`src/rtl/gray_pkg.sv`:
```
// gray_pkg: shared Gray-code helpers and direction constants.
package gray_pkg;
  localparam bit DIR_UP = 1'b1;
  localparam bit DIR_DOWN = 1'b0;
  function automatic logic [15:0] bin2gray(input logic [15:0] b);
    return b ^ (b >> 1);
  endfunction
  function automatic logic [15:0] gray2bin(input logic [15:0] g);
    logic [15:0] b;
    b[15] = g[15];
    for (int i = 14; i >= 0; i--) b[i] = b[i+1] ^ g[i];
    return b;
  endfunction
endpackage

```
`src/rtl/gray_counter_n.sv`:
```
// gray_counter_n: N-bit up/down Gray counter with load, wrap/saturate and sticky end flags.
module gray_counter_n
  import gray_pkg::*;
#(
  parameter int WIDTH = 3,
  parameter bit SATURATE = 1'b0
) (
  input  logic             Clk,
  input  logic             Reset,
  input  logic             En,
  input  logic             Dir,
  input  logic             Load,
  input  logic [WIDTH-1:0] LoadVal,
  output logic [WIDTH-1:0] Output,
  output logic [WIDTH-1:0] BinOut,
  output logic             Overflow,
  output logic             Underflow,
  output logic             Wrap
);
  localparam logic [WIDTH-1:0] MAX = '1;
  logic [WIDTH-1:0] next_bin;
  logic next_ovf, next_udf, next_wrap, up, at_end;
  assign up = Dir == DIR_UP;
  assign at_end = up ? BinOut == MAX : BinOut == '0;
  always_comb begin
    next_bin = BinOut;
    next_ovf = Overflow;
    next_udf = Underflow;
    next_wrap = 1'b0;
    if (Load) begin
      next_bin = LoadVal;
      next_ovf = 1'b0;
      next_udf = 1'b0;
    end else if (En) begin
      next_ovf = Overflow | (at_end & up);
      next_udf = Underflow | (at_end & ~up);
      next_wrap = at_end & ~SATURATE;
      next_bin = (at_end && SATURATE) ? BinOut : (up ? BinOut + 1'b1 : BinOut - 1'b1);
    end
  end
  always_ff @(posedge Clk) begin
    if (Reset) begin
      BinOut <= '0;
      Output <= '0;
      Overflow <= 1'b0;
      Underflow <= 1'b0;
      Wrap <= 1'b0;
    end else begin
      BinOut <= next_bin;
      Output <= WIDTH'(bin2gray(16'(next_bin)));
      Overflow <= next_ovf;
      Underflow <= next_udf;
      Wrap <= next_wrap;
    end
  end
endmodule

```
`config.mk`:
```
export PLATFORM = ihp-sg13g2
export DESIGN_NAME = gray_counter_n
export DESIGN_NICKNAME = d
export VERILOG_FILES = /design/src/rtl/gray_pkg.sv /design/src/rtl/gray_counter_n.sv
export SDC_FILE = /design/constraint.sdc
export NUM_CORES = 1
export LEC_CHECK = 0
export BUFFER_PORTS_ARGS = -buffer_cell sg13g2_buf_2
export CAP_MARGIN = 20
export CORE_AREA = 18 18 81 84
export CTS_CLUSTER_DIAMETER = 60
export DETAILED_ROUTE_END_ITERATION = 10
export DIE_AREA = 0 0 99 102
export GPL_ROUTABILITY_DRIVEN = 0
export MAX_ROUTING_LAYER = Metal4
export SETUP_SLACK_MARGIN = 0.1
export SLEW_MARGIN = 20
export SYNTH_ARGS = -nofsm -noshare
export SYNTH_HDL_FRONTEND = slang
export SYNTH_SLANG_ARGS = --single-unit
```
`constraint.sdc`:
```
create_clock -name Clk -period 1.8 [get_ports Clk]
set_input_delay 0.27 -clock Clk [delete_from_list [all_inputs] [get_ports Clk]]
set_output_delay 0.27 -clock Clk [all_outputs]
set_load 0.01 [all_outputs]
```
==> run metrics <==
# hold bufs at CTS 0; Root Driver buf_2; crit path max fanout 6; Total GRT Usage 3.05%; cells along the critical path and4_1 > a21o_1 > a221oi_1 > xnor2_1 > nor2_1; vias per cell 4.94; Post-DP Area approximately 960 sq um; Initial DRC Count 16; post-route design area 983 sq um; CTS Buffer Depth 2; R2R Path Start BinOut[0]$_SDFF_PP0_; Filler Cells Inserted a little under 300; final hold vios 0; Cells after Synth 46; Worst-Margin Slew roughly 0.19 ns; fin crit period approximately 0.96 ns; Initial Util between 15 and 20%; TritonCTS Buffers 3; Final #Nets about 80; Setup Crit Path Kind reg2reg; startpoint types flop; sequential-to-total area share from yosys stat 50.0%; Max H-tree Level 1; post_cts resized 0; RSZ-0062 raised after global routing false; Die ar. about 10000 sq um; Die X 99 microns; Max-Cap Viols 0; Hold Crit Class in2reg; final WL roughly 1400 microns; largest net degree at the start of global routing 8; Buf/Inv on CP 0; vias about 350; # clock sinks 8; vias in the first global route ~370; peak supply drop slightly above 1000 uV; die height slightly above 100 microns; Setup TNS 0 ns; Remaining DRCs 0; syn avg cell area about 17 sq um; Rel. slew slack 92.4%; final worst path period share 53.4%; WL Metal2 around 780 microns; Setup Viol. Count Final 0; clk slew on worst S/H paths approximately 0.04 ns; Post-CTS Setup Inserts 0; top_reg_cell synth dfrbpq_1; Ys Warns 1; Worst EP required 1.84 ns; crit path capture type flop; detailed placement HPWL around 1200 microns; WHS Path Cells 2; Synth Cell Area a little under 800 sq um; FF-to-FF End Output[1]$_SDFF_PP0_; dominant cell type by area after synthesis dfrbpq_1; Fmax 1040 MHz; main area contributors after synthesis dfrbpq_1, nor2_1, a221oi_1; later-pin clock latency in the skew report roughly 0.15 ns; DP Worst Slack about 0.72 ns; Crit-path slowest cell dfrbpq_1; top-area cell type share of the netlist area 50.0%; FF+latch area between 300 and 400 sq um; Row Count 17; R2R cell count 5; main combinational cell family by area after synthesis simple AND/OR/NAND/NOR gates; clk_skew between 0.0008 and 0.0009 ns; post-synthesis compound-gate area fraction between 10% and 20%; Netlist cell types 23; Multi-input gate area between 300 and 400 sq um; Metal3 WL 661 microns; post-synthesis simple-gate area fraction about a quarter; post-synthesis xor/xnor area fraction around 7.4%; Crit path largest cell delay 0.24 ns; max-fanout violation count 0; initial antenna violation count 0; Reg2Reg Setup Slack roughly 0.84 ns; P per Cell Area about 380 nW/um^2; Core Area roughly 4000 sq um; DR WL/cell 20.3 microns; Hold Path Sink BinOut[0]$_SDFF_PP0_; final setup margin 0.839 ns; Metal4 wire len 1 microns; hold_ws around 0.27 ns; tap cells 0; diode count 0; crit path DAT 1.00 ns; Pins Over Slew Limit 0; IO Count 17; PortBufs 16; Synth Register Bits 8; antenna-violating nets left 0; mux share of post-synthesis cell area 0%; Leak about 190 nW; Overall Power between 300 and 400 uW; Hold Startpoint Reset; CP delay by family, top compound AO/OA/AOI/OAI gates; 1st-pass router iterations 4; global route overflow 0; first-pass GRT wire length approximately 2400 microns; Area Growth Syn to Fin 25.5%; CTS tree built; layout cell share with drive strength beyond 1 approximately 28%; status completed
report_power, final:
part | switching, mW | internal [mW]
Combinational | 0.0250 | 0.0256
Clock | 0.0336 | 0.0328
Sequential | 0.00629 | 0.255
routing by layer:
layer | vias up | global-route usage (%) | part of all wire, %
Metal1 | 202 | - | -
Metal2 | 147 | 5.45 | 54
Metal3 | 2 | 3.57 | 46
Metal4 | 0 | 0 | 0.069
Metal5 | - | - | 0
registers in the layout (all words and copies together) (netlist names):
| signal | count |
|---|---|
| Output | 3 |
| Wrap | 1 |
| Underflow | 1 |
| BinOut | 2 |
| Overflow | 1 |
worst register-to-register path: stages (launching register included):
cell	delay, ns
dfrbpq_1	0.24
and4_1	0.13
a21o_1	0.11
a221oi_1	0.19
xnor2_1	0.14
nor2_1	0.04
stage by stage:
stage	utilization [%]	std cells
after floorplan	-	53
after global placement	23.8	68
after detailed placement	23.8	68
after CTS	24.5	71
after global routing	24.5	71
final	24.5	71
cells by family (layout without fill, tap and decap cells):
group,count (synthesis),count (layout)
AND/OR/NAND/NOR,20,20
AO/OA/AOI/OAI,8,8
flip-flops,8,8
buffers and inverters,5,23
XOR/XNOR,4,4
other,1,8
final cells by class:
class / count / area share [%]
Clock buffer: 3 / 2.77
Tie cell: 8 / 5.90
Timing Repair Buffer: 17 / 15.5
Inverter: 3 / 1.66
Sequential cell: 8 / 39.9
Multi-Input combinational cell: 32 / 34.3
how the worst max path moves through the flow:
stage                                 endpoint                 start  slack (ns)  depth (start not counted)
after global placement    Output[1]$_SDFF_PP0_                    En        0.72                          6
after floorplan           Output[1]$_SDFF_PP0_                    En        0.89                          5
after detailed placement  Output[1]$_SDFF_PP0_                  Load        0.72                          6
after CTS                 Output[1]$_SDFF_PP0_  BinOut[0]$_SDFF_PP0_        0.83                          5
final                     Output[1]$_SDFF_PP0_  BinOut[0]$_SDFF_PP0_        0.84                          5
after global routing      Output[1]$_SDFF_PP0_  BinOut[1]$_SDFF_PP0_        0.71                          5
cell usage after synthesis, drive strengths merged, types with 2 or more instances:
cell type and number:
and2 2, xor2 2, dfrbpq 8, nand2 2
a21oi 3, nor2 7, buf 2, nor2b 2
nand3b 2, inv 3, a221oi 2, xnor2 2
placed cells by master, fill, tap and decap left out, types with 2 or more instances in the layout:
master and count:
inv_1 3, buf_2 19, nand3b_1 2, and2_1 2
xnor2_1 2, xor2_1 2, dfrbpq_1 8, a221oi_1 2
nand2_1 2, tiehi 8, a21oi_1 3, nor2_1 7
(Power assumes the default switching activity.)
